**src/rtl/display_ctrl.sv**
```systemverilog
// rtl/display_ctrl.sv - refresh scheduler and double-buffered frame store for the display row-scan block
module display_ctrl #(
  parameter int GS          = 8,
  parameter int HOLD_CYCLES = 56,
  parameter int CNT_W       = 16
) (
  input  logic               clk_i,
  input  logic               rst_ni,
  input  logic               enable_i,
  input  logic [GS*GS-1:0]   frame_i,
  input  logic               frame_valid_i,
  output logic               frame_ready_o,
  output logic [GS*GS-1:0]   matrix_o,
  output logic               e_disp_o,
  input  logic               d_disp_i,
  output logic               busy_o,
  output logic [CNT_W-1:0]   frame_cnt_o,
  output logic               err_o
);

  localparam int ROW_W  = (GS > 1) ? $clog2(GS) : 1;
  localparam int HOLD_W = (HOLD_CYCLES > 0) ? $clog2(HOLD_CYCLES + 1) : 1;
  localparam logic [ROW_W-1:0]  ROW_LAST  = ROW_W'(GS - 1);
  localparam logic [HOLD_W-1:0] HOLD_LAST = HOLD_W'((HOLD_CYCLES > 0) ? HOLD_CYCLES - 1 : 0);

  typedef enum logic [1:0] {
    ST_IDLE  = 2'd0,
    ST_SCAN  = 2'd1,
    ST_CHECK = 2'd2,
    ST_HOLD  = 2'd3
  } state_t;

  state_t             r_state;
  state_t             w_state_next;
  logic [ROW_W-1:0]   r_row;
  logic [HOLD_W-1:0]  r_hold;
  logic [GS*GS-1:0]   r_back;
  logic [GS*GS-1:0]   r_matrix;
  logic               r_pending;
  logic [CNT_W-1:0]   r_cnt;
  logic               r_err;
  logic               w_accept;
  logic               w_swap;

  // Ready is low while a frame waits, so accept and swap never collide.
  assign w_accept = frame_valid_i & ~r_pending;
  assign w_swap   = r_pending & ((r_state == ST_IDLE) | (r_state == ST_CHECK));

  always_ff @(posedge clk_i or negedge rst_ni) begin
    if (!rst_ni) r_state <= ST_IDLE;
    else         r_state <= w_state_next;
  end

  always_comb begin
    w_state_next = r_state;
    case (r_state)
      ST_IDLE:  if (enable_i) w_state_next = ST_SCAN;
      ST_SCAN:  if (r_row == ROW_LAST) w_state_next = ST_CHECK;
      ST_CHECK: begin
        if (HOLD_CYCLES > 0) w_state_next = ST_HOLD;
        else if (enable_i)   w_state_next = ST_SCAN;
        else                 w_state_next = ST_IDLE;
      end
      ST_HOLD:  if (r_hold == HOLD_LAST) w_state_next = enable_i ? ST_SCAN : ST_IDLE;
      default:  w_state_next = ST_IDLE;
    endcase
  end

  always_ff @(posedge clk_i or negedge rst_ni) begin
    if (!rst_ni) begin
      r_row  <= '0;
      r_hold <= '0;
    end else begin
      if (r_state == ST_SCAN && r_row != ROW_LAST) r_row <= r_row + ROW_W'(1);
      else                                         r_row <= '0;
      if (r_state == ST_HOLD) r_hold <= r_hold + HOLD_W'(1);
      else                    r_hold <= '0;
    end
  end

  always_ff @(posedge clk_i or negedge rst_ni) begin
    if (!rst_ni) begin
      r_back    <= '0;
      r_matrix  <= '0;
      r_pending <= 1'b0;
      r_cnt     <= '0;
      r_err     <= 1'b0;
    end else begin
      if (w_accept) begin
        r_back    <= frame_i;
        r_pending <= 1'b1;
      end else if (w_swap) begin
        r_matrix  <= r_back;
        r_pending <= 1'b0;
      end
      if (r_state == ST_CHECK) begin
        r_cnt <= r_cnt + CNT_W'(1);
        if (!d_disp_i) r_err <= 1'b1;
      end
    end
  end

  // Enable is decoded from the state register so reset drops it at once.
  assign e_disp_o      = (r_state == ST_SCAN);
  assign busy_o        = (r_state != ST_IDLE);
  assign frame_ready_o = ~r_pending;
  assign matrix_o      = r_matrix;
  assign frame_cnt_o   = r_cnt;
  assign err_o         = r_err;

endmodule

```
**config.mk**
```make
export PLATFORM = asap7
export DESIGN_NAME = display_ctrl
export DESIGN_NICKNAME = d
export VERILOG_FILES = /design/src/rtl/display_ctrl.sv
export SDC_FILE = /design/constraint.sdc
export NUM_CORES = 1
export LEC_CHECK = 0
export ABC_AREA = 0
export BUFFER_PORTS_ARGS = -buffer_cell BUFx2_ASAP7_75t_R
export CAP_MARGIN = 20
export CELL_PAD_IN_SITES_DETAIL_PLACEMENT = 0
export CELL_PAD_IN_SITES_GLOBAL_PLACEMENT = 1
export CORE_MARGIN = 2.5
export CORE_UTILIZATION = 49
export CORNER = BC
export DETAILED_ROUTE_END_ITERATION = 10
export PLACE_DENSITY_LB_ADDON = 0.3
export SYNTH_ARGS = -nofsm -noshare
export SYNTH_HDL_FRONTEND = slang
export SYNTH_SLANG_ARGS = --single-unit
```
**constraint.sdc**
```tcl
# times in ps, capacitances in fF
create_clock -name clk_i -period 360 [get_ports clk_i]
set_input_delay 18 -clock clk_i [delete_from_list [all_inputs] [get_ports clk_i]]
set_output_delay 18 -clock clk_i [all_outputs]
set_load 2 [all_outputs]
```
### Yosys cells after proc, flatten, opt, wreduce, memory -nomap -nowiden

Index checks and enable logic that the tools add are counted.

* equal/unequal tests: 9
* reduce and logical (&&, ||, !) cells: 7
* div/mod/pow operators: 0
* muxes and demuxes: 9
* $add $sub $neg: 3
* $mul: 0
* bitwise operators: 6
* order comparisons: 0
* shift-type cells: 0

Operators by type and width (count)
* $add 16x1->16 const B: 1
* $pmux 2 s4: 1
* $add 6x1->6 const B: 1
* $eq 6x6->1 const B: 1
* $mux 2: 3
* $mux 6: 1
* $eq 2x2->1 const B: 2
* $ne 2x2->1 const B: 2
* $reduce_and 2->1: 2
* $reduce_bool 2->1: 2
* $add 3x1->3 const B: 1
* $eq 3x3->1 const B: 1
* $mux 1: 3
* $mux 3: 1
* $ne 3x3->1 const B: 1
* $not 1->1: 3
* $reduce_and 3->1: 1
* $and 1x1->1: 2
* $eq 2x1->1 const B: 1
* $logic_not 2->1: 1
* $ne 2x1->1 const B: 1
* $logic_and 1x1->1: 1
* $or 1x1->1: 1

* ROM bits: 0
* bits of input ports: 69
* bits in registers: 157
* output and inout port bits: 84
* bits in latches: 0
* memories kept: 0
* RAM bits: 0

### Depth between registers and ports, before layout

Gate-level depths: netlist of the first run.

* depth after elaboration: 5
* gate-level depth with buffers: 6
* mapped depth without buffers: 4

### Worst setup path after synthesis of the first run

Ideal clock, no wire load.

* kind: reg-to-reg
* from: register r_state[1]
* to: register r_cnt[13] (netlist: frame_cnt_o[13])
* data required time: 344.7 ps
* setup time: 15.3 ps
* stages on the path, launching flop included: 7
* period minus slack after synthesis: 187.0 ps
* path slack: 173.0 ps
* data arrival time: 171.7 ps
* path through: DFFASRHQNx1 -> BUFx6f -> OR2x6 -> OR4x1 -> BUFx6f -> OR5x1 -> XNOR2x1

* longest elaborated chain between the ends: 1

Ends and longest elaborated chain
* from (decl): RTL line 33 `state_t r_state;`
* from (signal assigned): RTL line 51 `else r_state <= w_state_next;`
* $eq 2x2->1: RTL line 96 `if (r_state == ST_CHECK) begin`
* to (signal assigned): RTL line 97 `r_cnt <= r_cnt + CNT_W'(1);`
* to (decl): RTL line 40 `logic [CNT_W-1:0] r_cnt;`

No other way between the ends.
A chain may end at the register's enable or synchronous reset.

### Worst setup path after layout of the first run

* from: register r_pending
* to: register r_back[0]

* longest elaborated chain between the ends: 2

Ends and longest elaborated chain
* from (decl): RTL line 39 `logic r_pending;`
* from (signal assigned): RTL line 85 `r_pending <= 1'b0;`
* from (signal assigned): RTL line 91 `r_pending <= 1'b1;`
* from (signal assigned): RTL line 94 `r_pending <= 1'b0;`
* $not 1->1: RTL line 46 `assign w_accept = frame_valid_i & ~r_pending;`
* $and 1x1->1: RTL line 46
* to (signal assigned): RTL line 90 `r_back <= frame_i;`
* to (decl): RTL line 37 `logic [GS*GS-1:0] r_back;`

No other way between the ends.

==> impl_metrics.toml, run 1 <==
[sta]
hold_viol = 0
timing.final.crit_share = 0.7043
rsz0062_at_grt = "no"
fmax_mhz = 3944
maxSlewHeadroom = 0.3906
setup_ws_ps = 106.4
period_needed_ps = 253.6
final-setup-viol-count = 0
tightest_slew_ps = 195.0
finalSetupTns_ps = 0
drv_slew = 0
finClkSkew_ps = 4.148

[critical_path]
critPathLaunch = "r_pending"
critical_path.top_delay_family = "simple AND/OR/NAND/NOR gates"
crit_chain = "AND2x4 > BUFx6f > NOR2x1 > AO21x1 > BUFx2"
regToRegSetupSlack_ps = 106
crit_buf_inv = 2
critical_path_required_ps = 408
worstReg2RegStart = "r_pending"
r2r_end = "r_back[0]"
worstSetupStartpointType = "register"
crit_arrival_ps = 302
cpMaxStageDelayCell = "DFFASRHQNx1"
r2r_cells = 5
critical_path.max_stage_delay_ps = 54
crit_path_max_fanout = 81
criticalPathCategory = "reg2reg"
endpoint_kind = "register"

[drt]
drt-initial-drc-count = 174
m2_length_um = 777
wl_m4_um = 255
wire_per_inst_um = 1.869
first_pass_iters = 4
vias = 7498
dr.max_layer_used = "M5"
drt-vias-per-instance = 6.101
drc = 0
dr_wl_m3_mm = 1.166
totalWireLength_mm = 2.297
ant_nets = 0

[cts]
cts_num_sinks = 157
clockRootBuffer = "BUFx4"
cts.htree.levels = 4
cts_tree = "done"
clkTransAtPathRegs_ps = 13
cts_inserted_buffers = 17
clk_latency_ps = 62
clk_path_buf_depth = 2
postCtsSetupBuffers = 0

[logic_synthesis]
synth_xor_area_frac = 0.02822
ys_seq_elements = 157
synth_comb_area_leader = "simple AND/OR/NAND/NOR gates"
synth_compound_area_frac = 0.1435
synth-adder-area-share = 0
synth_top_cell_by_area = "DFFASRHQNx1"
yosysWarnings = 1
async_flop_share = 1.000
synth_area_per_cell_um2 = 0.1618
seq_area_frac_synth = 0.6031
postSynthCellCount = 610
yosysUniqueCellTypes = 22
synth_area_um2 = 98.68
synth-simple-area-share = 0.1574
synthFlopType = "DFFASRHQNx1"
synth_area_leaders = "DFFASRHQNx1 60%, AOI21x1 7.4%, AND3x1 6.2%"
synth_top_area_frac = 0.6031

[grt]
grt_max_degree = 82
grt_first_pass_wirelength_mm = 3.685
grt_pass1_vias = 7231
grtUsageTotal = 0.07619
overflow = 0

[final_layout]
finalInstanceArea_um2 = 138.2
drive_gt1_frac = 0.3815
syn2layout_area_growth_pct = 40.10
multi_input_area_um2 = 32.59
nets = 1183
fill_cells = 1006
seq_area_um2 = 59.52
final_cells = 1229
antenna_cells = 0
fin_util = 0.7096

[power_and_ir_drop]
power_density_nw_per_um2 = 21340
irDropWorstVdd_v = 0.005527
leakagePower_nw = 63.57

[placement]
hpwlAfterDp_mm = 1.556
place_inst = 992
pre_cts_ws_ps = 135.0
port_buffers = 152
gp_congestion = 0.5513
place_area_um2 = 118.1

[floorplanning]
die_y_um = 19.19
coreArea_um2 = 194.8
ios = 153
initial_core_util = 0.5065
dieArea_um2 = 368.3
dieWidth_um = 19.19
num_rows = 51

[status]
outcome = "complete, no violations"

[job]
timing.max_cap.violations = 0

[min_path]
whs_path_depth = 5
hp-start = "frame_i[60]"
hold_class = "in2reg"
hold_end = "r_back[60]"
[power breakdown]
group          internal (W)  switching, W  total (W)  leakage (nW)
Combinational      0.000590      0.000443    0.00103          40.7
Sequential          0.00106      0.000238    0.00130          18.1
Clock              0.000364      0.000257   0.000621          4.78
Total               0.00201      0.000939    0.00295          63.6
[through the flow]
step                power (W)  hold WS (ps)
floorplan            0.001862         1.097
detailed placement   0.002144         25.70
finish               0.002950         2.918
global route         0.003051        0.4689
CTS                  0.002959         1.115
global placement     0.002126         25.17
[what timing repair did]
action,CTS,global route
gates resized for setup,0,0
hold buffers,205,0
setup endpoints to repair,0,0
hold endpoints to repair,100,0
[sequential cells by signal, indices dropped and copies added, names as in the netlist]
register and cells:
matrix_o 64, r_hold 6, r_back 64, r_row 3, err_o 1, r_pending 1
r_state 2, frame_cnt_o 16
[cells in the mapped netlist, drive strengths merged, types with 4 or more instances]
cell type,n
DFFASRHQN,157
INV,86
AND3,70
NOR2,64
AO21,63
AOI21,63
BUF,37
XNOR2,14
NAND2,9
OR3,9
AND2,7
OA21,7
OR4,7
OAI21,5
OR2,4
OR5,4
[cells in the final DEF (no fill, tap or decap), types with 5 or more instances in the layout]
| cell | count |
|---|---|
| AND2x2 | 6 |
| AND3x1 | 70 |
| AO21x1 | 63 |
| AOI21x1 | 63 |
| BUFx10 | 16 |
| BUFx2 | 359 |
| BUFx3 | 5 |
| DFFASRHQNx1 | 157 |
| INVx1 | 86 |
| NAND2x1 | 8 |
| NOR2x1 | 64 |
| OA21x2 | 7 |
| OAI21x1 | 5 |
| OR3x1 | 9 |
| OR4x1 | 7 |
| TIEHIx1 | 157 |
| XNOR2x2 | 10 |
[worst min-delay path, stage by stage]
cell	delay (ps)
BUFx2	10
BUFx2	12
BUFx2	12
AO21x1	14
BUFx2	12
[layer usage]
layer,track usage,up-vias
M6,0,0
M4,0.03168,107
M5,0.02196,0
M1,-,2805
M2,0.1600,4102
M7,0,-
M3,0.1583,484
[area by class of cell]
| class | count | area share |
|---|---|---|
| clock inverters | 7 | 0.004429 |
| well taps | 102 | 0.02151 |
| repair buffers | 366 | 0.1974 |
| inverters | 86 | 0.02721 |
| flip-flops and latches | 157 | 0.4305 |
| tie cells | 157 | 0.04967 |
| clock buffers | 25 | 0.03354 |
| multi-input cells | 329 | 0.2357 |
[how the worst max path moves through the flow]
stage / cells past startpoint / to
after floorplan: 6 / frame_cnt_o[13]
after CTS: 3 / busy_o
after detailed placement: 4 / frame_cnt_o[10]
after global placement: 4 / frame_cnt_o[10]
final: 5 / r_back[0]
after global routing: 5 / r_back[56]
[kinds of logic after synthesis]
logic type	count (synthesis)
AOI/OAI and AO/OA	138
xor gates and xnor gates	17
buffers and inverters	123
DFF	157
other	1
and+or+nand+nor	174
No activity file was read; power rests on OpenSTA's default activity.
==> run 2: changes to the inputs <==
--- a/config.mk
+++ b/config.mk
@@ -5,13 +5,13 @@
 export SDC_FILE = /design/constraint.sdc
 export NUM_CORES = 1
 export LEC_CHECK = 0
-export ABC_AREA = 0
+export ABC_AREA = 1
 export BUFFER_PORTS_ARGS = -buffer_cell BUFx2_ASAP7_75t_R
 export CAP_MARGIN = 20
 export CELL_PAD_IN_SITES_DETAIL_PLACEMENT = 0
 export CELL_PAD_IN_SITES_GLOBAL_PLACEMENT = 1
 export CORE_MARGIN = 2.5
-export CORE_UTILIZATION = 49
+export CORE_UTILIZATION = 41
 export CORNER = BC
 export DETAILED_ROUTE_END_ITERATION = 10
 export PLACE_DENSITY_LB_ADDON = 0.3
==> constraint.sdc (replaced) <==
# times in ps, capacitances in fF
create_clock -name clk_i -period 215 [get_ports clk_i]
set_input_delay 10.75 -clock clk_i [delete_from_list [all_inputs] [get_ports clk_i]]
set_output_delay 10.75 -clock clk_i [all_outputs]
set_load 2 [all_outputs]
==> impl_metrics.toml, run 2 <==
[critical_path]
critical_path_required_ps = 263
crit_path_max_fanout = 7
r2r_cells = 6
crit_arrival_ps = 243
worstReg2RegStart = "r_state[0]"
endpoint_kind = "register"
r2r_end = "frame_cnt_o[9]"
worstSetupStartpointType = "register"
criticalPathCategory = "reg2reg"
regToRegSetupSlack_ps = 20

[status]
outcome = "complete, no violations"

[placement]
gp_congestion = 0.5071
port_buffers = 152
hpwlAfterDp_mm = 1.601

[final_layout]
final_cell_mix = "419 x BUFx2, 157 x DFFASRHQNx1, 157 x TIEHIx1"
nets = 1305
multi_input_area_um2 = 34.04
antenna_cells = 0
seq_area_um2 = 59.52
mostFrequentLayoutCell = "BUFx2"
syn2layout_area_growth_pct = 46.78
drive_gt1_frac = 0.4027
fill_cells = 1250

[drt]
drt-vias-per-instance = 5.572
wire_per_inst_um = 1.709
dr_wl_m3_mm = 1.116
totalWireLength_mm = 2.329
wl_m4_um = 233
vias = 7594
ant_nets = 0
drc = 0
drt-initial-drc-count = 223
first_pass_iters = 4
m2_length_um = 851

[power_and_ir_drop]
power_density_nw_per_um2 = 34200
irDropWorstVdd_v = 0.01034
power.total_w = 0.005035
leakagePower_nw = 66.55

[sta]
finalSetupTns_ps = 0
hold_viol = 0
period_needed_ps = 194.9
timing.final.crit_share = 0.9067
fmax_mhz = 5130
finClkSkew_ps = 4.347
final-setup-viol-count = 0
drv_slew = 0
tightest_slew_ps = 101.8
maxSlewHeadroom = 0.6820
rsz0062_at_grt = "no"

[logic_synthesis]
synth_area_per_cell_um2 = 0.1545
synth_top_area_frac = 0.5934
seq_area_frac_synth = 0.5934
synthFlopType = "DFFASRHQNx1"
postSynthCellCount = 649
synth_area_leaders = "DFFASRHQNx1 59%, NOR2x1 13%, AO21x1 12%"
synth_common_cells = "157 x DFFASRHQNx1, 153 x NOR2x1, 136 x AO21x1"
async_flop_share = 1.000
yosysUniqueCellTypes = 25
synth_area_um2 = 100.3
ys_seq_elements = 157
post-synth-top-count-cell = "DFFASRHQNx1"
synth_top_cell_by_area = "DFFASRHQNx1"
yosysWarnings = 1

[cts]
cts_tree = "done"
cts_num_sinks = 157
cts_inserted_buffers = 17
clk_latency_ps = 63
clk_path_buf_depth = 2
postCtsSetupBuffers = 0
cts.htree.levels = 4
clkTransAtPathRegs_ps = 14
clockRootBuffer = "BUFx4"

[floorplanning]
coreArea_um2 = 239.3
die_y_um = 20.64
ios = 153
num_rows = 57
dieWidth_um = 20.64
initial_core_util = 0.4190
dieArea_um2 = 426.0

[grt]
grt_first_pass_wirelength_mm = 3.526
grt_pass1_vias = 6765
grtUsageTotal = 0.06391
grt_max_degree = 31
overflow = 0

[min_path]
hold_class = "in2async"

[job]
timing.max_cap.violations = 0
run 2: cell count changes after synthesis, moves of 7 or more:
cell	previous run	this run
AO21x1	63	136
NAND2x1	9	19
NOR2x1	64	153
XOR2x2	3	11
AOI21x1	63	5
BUFx3	0	7
INVx1	86	98
BUFx2	34	22
AND3x1	70	6
OR3x1	9	0
XNOR2x2	10	0
run 2: critical path, cell delays in order (launching register included):
cell and delay [ps]:
DFFASRHQNx1 65, INVx5 14, NOR2x2 19, AND2x4 26
NAND3x2 17, NOR2x1 12, XOR2x2 25
run 2: repair_timing:
item | CTS | global route
hold endpoints to repair | 132 | 47
hold buffers | 220 | 47
resized for setup | 0 | 0
run 2: cells by family (layout without fill, tap and decap cells):
kind of cell	after synthesis	in the layout	synth area share
fa+ha+maj	1	1	0.001308
compound gates	152	152	0.1365
buf+inv	130	574	0.06789
other cells	1	157	0.0004361
xor+xnor	11	11	0.01759
flops	157	157	0.5934
simple gates	197	197	0.1829
run 2: worst max path at each step:
stage	from	to	slack [ps]	depth (start not counted)
floorplan	r_state[0]	frame_cnt_o[6]	44	7
global placement	r_state[0]	frame_cnt_o[6]	24	6
detailed placement	r_state[0]	frame_cnt_o[6]	22	6
CTS	r_state[0]	e_disp_o	20	4
global route	r_state[0]	e_disp_o	12	4
finish	r_state[0]	frame_cnt_o[9]	20	6
run 2: cell type report:
cell class              instances  share of cell area
inverters                     100             0.03021
well taps                     114             0.02258
clock buffers                  20             0.02615
flip-flops and latches        157              0.4043
repair buffers                442              0.2248
multi-input cells             361              0.2313
clock inverters                12             0.01406
tie cells                     157             0.04665
run 2: where the power goes:
part | switching (W) | internal, W
combinational | 0.000912 | 0.00107
sequential | 0.000308 | 0.00172
clock | 0.000481 | 0.000539
total | 0.00170 | 0.00333
run 2: routing by layer:
metal,vias up,global-route usage
M1,3014,-
M2,4095,0.1333
M3,379,0.1255
M4,104,0.02948
M5,2,0.02569
M6,0,0
M7,-,0
run 2: metrics by stage:
stage / hold WS (ps) / std cells / utilization / setup slack [ps] / instance area, um2
final: 1.376 / 1363 / 0.6151 / 20.07 / 147.2
after global routing: 0.6777 / 1363 / 0.6151 / 12.17 / 147.2
after CTS: -6.000 / 1316 / 0.6008 / 19.96 / 143.8
after detailed placement: 18.09 / 1064 / 0.5090 / 22.08 / 121.8
after global placement: 17.96 / 1064 / 0.5090 / 23.96 / 121.8
after floorplan: -6.154 / 805 / - / 43.57 / 107.1
==> run 3: changes to the inputs <==
--- a/config.mk
+++ b/config.mk
@@ -11,7 +11,7 @@
 export CELL_PAD_IN_SITES_DETAIL_PLACEMENT = 0
 export CELL_PAD_IN_SITES_GLOBAL_PLACEMENT = 1
 export CORE_MARGIN = 2.5
-export CORE_UTILIZATION = 41
+export CORE_UTILIZATION = 49
 export CORNER = BC
 export DETAILED_ROUTE_END_ITERATION = 10
 export PLACE_DENSITY_LB_ADDON = 0.3
==> constraint.sdc (replaced) <==
# times in ps, capacitances in fF
create_clock -name clk_i -period 244 [get_ports clk_i]
set_input_delay 12.2 -clock clk_i [delete_from_list [all_inputs] [get_ports clk_i]]
set_output_delay 12.2 -clock clk_i [all_outputs]
set_load 2 [all_outputs]
==> impl_metrics.toml, run 3 (synthesized netlist as in run 2, its figures left out) <==
[placement]
port_buffers = 152
hpwlAfterDp_mm = 1.529
pre_cts_ws_ps = 58.65
gp_congestion = 0.5346

[cts]
cts.htree.levels = 4
clockRootBuffer = "BUFx4"
cts_tree = "done"
cts_resized = 0
clkTransAtPathRegs_ps = 13
cts_num_sinks = 157
clk_path_buf_depth = 2
clk_latency_ps = 62
cts_inserted_buffers = 17

[critical_path]
crit_arrival_ps = 257
r2r_cells = 5
worstReg2RegStart = "r_state[0]"
crit_chain = "BUFx3 > NAND2x2 > BUFx6f > NOR2x1 > AO21x1"
regToRegSetupSlack_ps = 42
critical_path.top_delay_family = "buffers and inverters"
crit_path_max_fanout = 69
criticalPathCategory = "reg2reg"
cpMaxStageDelayCell = "DFFASRHQNx1"
r2r_end = "matrix_o[38]"
endpoint_kind = "register"
worstSetupStartpointType = "register"
critical_path.max_stage_delay_ps = 53
critical_path_required_ps = 299
crit_buf_inv = 2

[drt]
first_pass_iters = 4
totalWireLength_mm = 2.301
vias = 7579
drt-initial-drc-count = 190
ant_nets = 0
drc = 0
drt-vias-per-instance = 5.673
wire_per_inst_um = 1.722

[job]
timing.max_cap.violations = 0

[floorplanning]
ios = 153
coreArea_um2 = 200.2
initial_core_util = 0.5011
die_y_um = 19.31
dieArea_um2 = 372.7
num_rows = 52
dieWidth_um = 19.31

[grt]
grt_pass1_vias = 7091
grtUsageTotal = 0.07384
grt_first_pass_wirelength_mm = 3.549
overflow = 0
grt_max_degree = 70

[sta]
timing.final.crit_share = 0.8259
setup_ws_ps = 42.49
maxSlewHeadroom = 0.5952
finalSetupTns_ps = 0
tightest_slew_ps = 129.5
rsz0062_at_grt = "no"
hold_viol = 0
period_needed_ps = 201.5
finClkSkew_ps = 4.181
final-setup-viol-count = 0
fmax_mhz = 4962
drv_slew = 0

[final_layout]
antenna_cells = 0
fill_cells = 1065
drive_gt1_frac = 0.3945
nets = 1288
mostFrequentLayoutCell = "BUFx2"
syn2layout_area_growth_pct = 43.92
final_cell_mix = "414 x BUFx2, 157 x DFFASRHQNx1, 157 x TIEHIx1"

[min_path]
hold_class = "in2reg"
whs_path_depth = 5
hp-start = "frame_i[14]"
hold_end = "r_back[14]"

[status]
outcome = "complete, no violations"

[power_and_ir_drop]
power_density_nw_per_um2 = 30440
leakagePower_nw = 64.48
irDropWorstVdd_v = 0.01031
## run 3: metrics by stage
step           hold WS (ps)  power, W  utilization  std cells  instance area [um2]
2_1_floorplan        -4.704  0.002820            -        805                107.1
3_3_place_gp          19.36  0.003215       0.6020       1044                120.5
3_5_place_dp          19.63  0.003229       0.6020       1044                120.5
4_1_cts              -2.971  0.004384       0.7051       1292                141.1
5_1_grt              0.1825  0.004544       0.7212       1336                144.3
6_report              1.428  0.004394       0.7212       1336                144.3
## run 3: area by class of cell
class,count,area (um2),share of cell area
well taps,104,3.033,0.02101
clock inverters,9,0.7290,0.005051
repair buffers,425,31.54,0.2185
inverters,100,4.447,0.03081
clock buffers,23,4.170,0.02889
tie cells,157,6.867,0.04758
multi-input cells,361,34.04,0.2359
flip-flops and latches,157,59.52,0.4123
## run 3: metal layers
metal  routed length (um)  GRT usage
M2                    779     0.1572
M3                   1112     0.1449
M4                    268    0.03232
M5                    140    0.02820
M6                      0          0
M7                      0          0
## run 3: what timing repair did
action,4_1_cts,5_1_grt
setup buffers,0,0
hold buffers,216,44
hold endpoints to repair,103,44
endpoints found under the setup margin,0,0
## run 3: power breakdown
group	internal, W	leakage [nW]	switching, W	total (W)
Clock	0.000486	4.39	0.000378	0.000864
Combinational	0.000932	42.6	0.000808	0.00174
Sequential	0.00152	17.5	0.000271	0.00179
## run 3: worst max-delay path by stage
stage               startpoint             end  slack, ps  depth (start not counted)
floorplan           r_state[0]  frame_cnt_o[6]         73                          7
global placement    r_state[1]  frame_cnt_o[6]         60                          5
detailed placement  r_state[1]  frame_cnt_o[6]         59                          5
CTS                 r_state[1]        e_disp_o         53                          3
global route         r_pending      r_back[31]         41                          5
finish              r_state[0]    matrix_o[38]         42                          5
## run 3: worst min-delay path: cells and delay by family
family / cells / cell delay (ps)
AOI/OAI and AO/OA: 1 / 14
buffers and inverters: 4 / 48
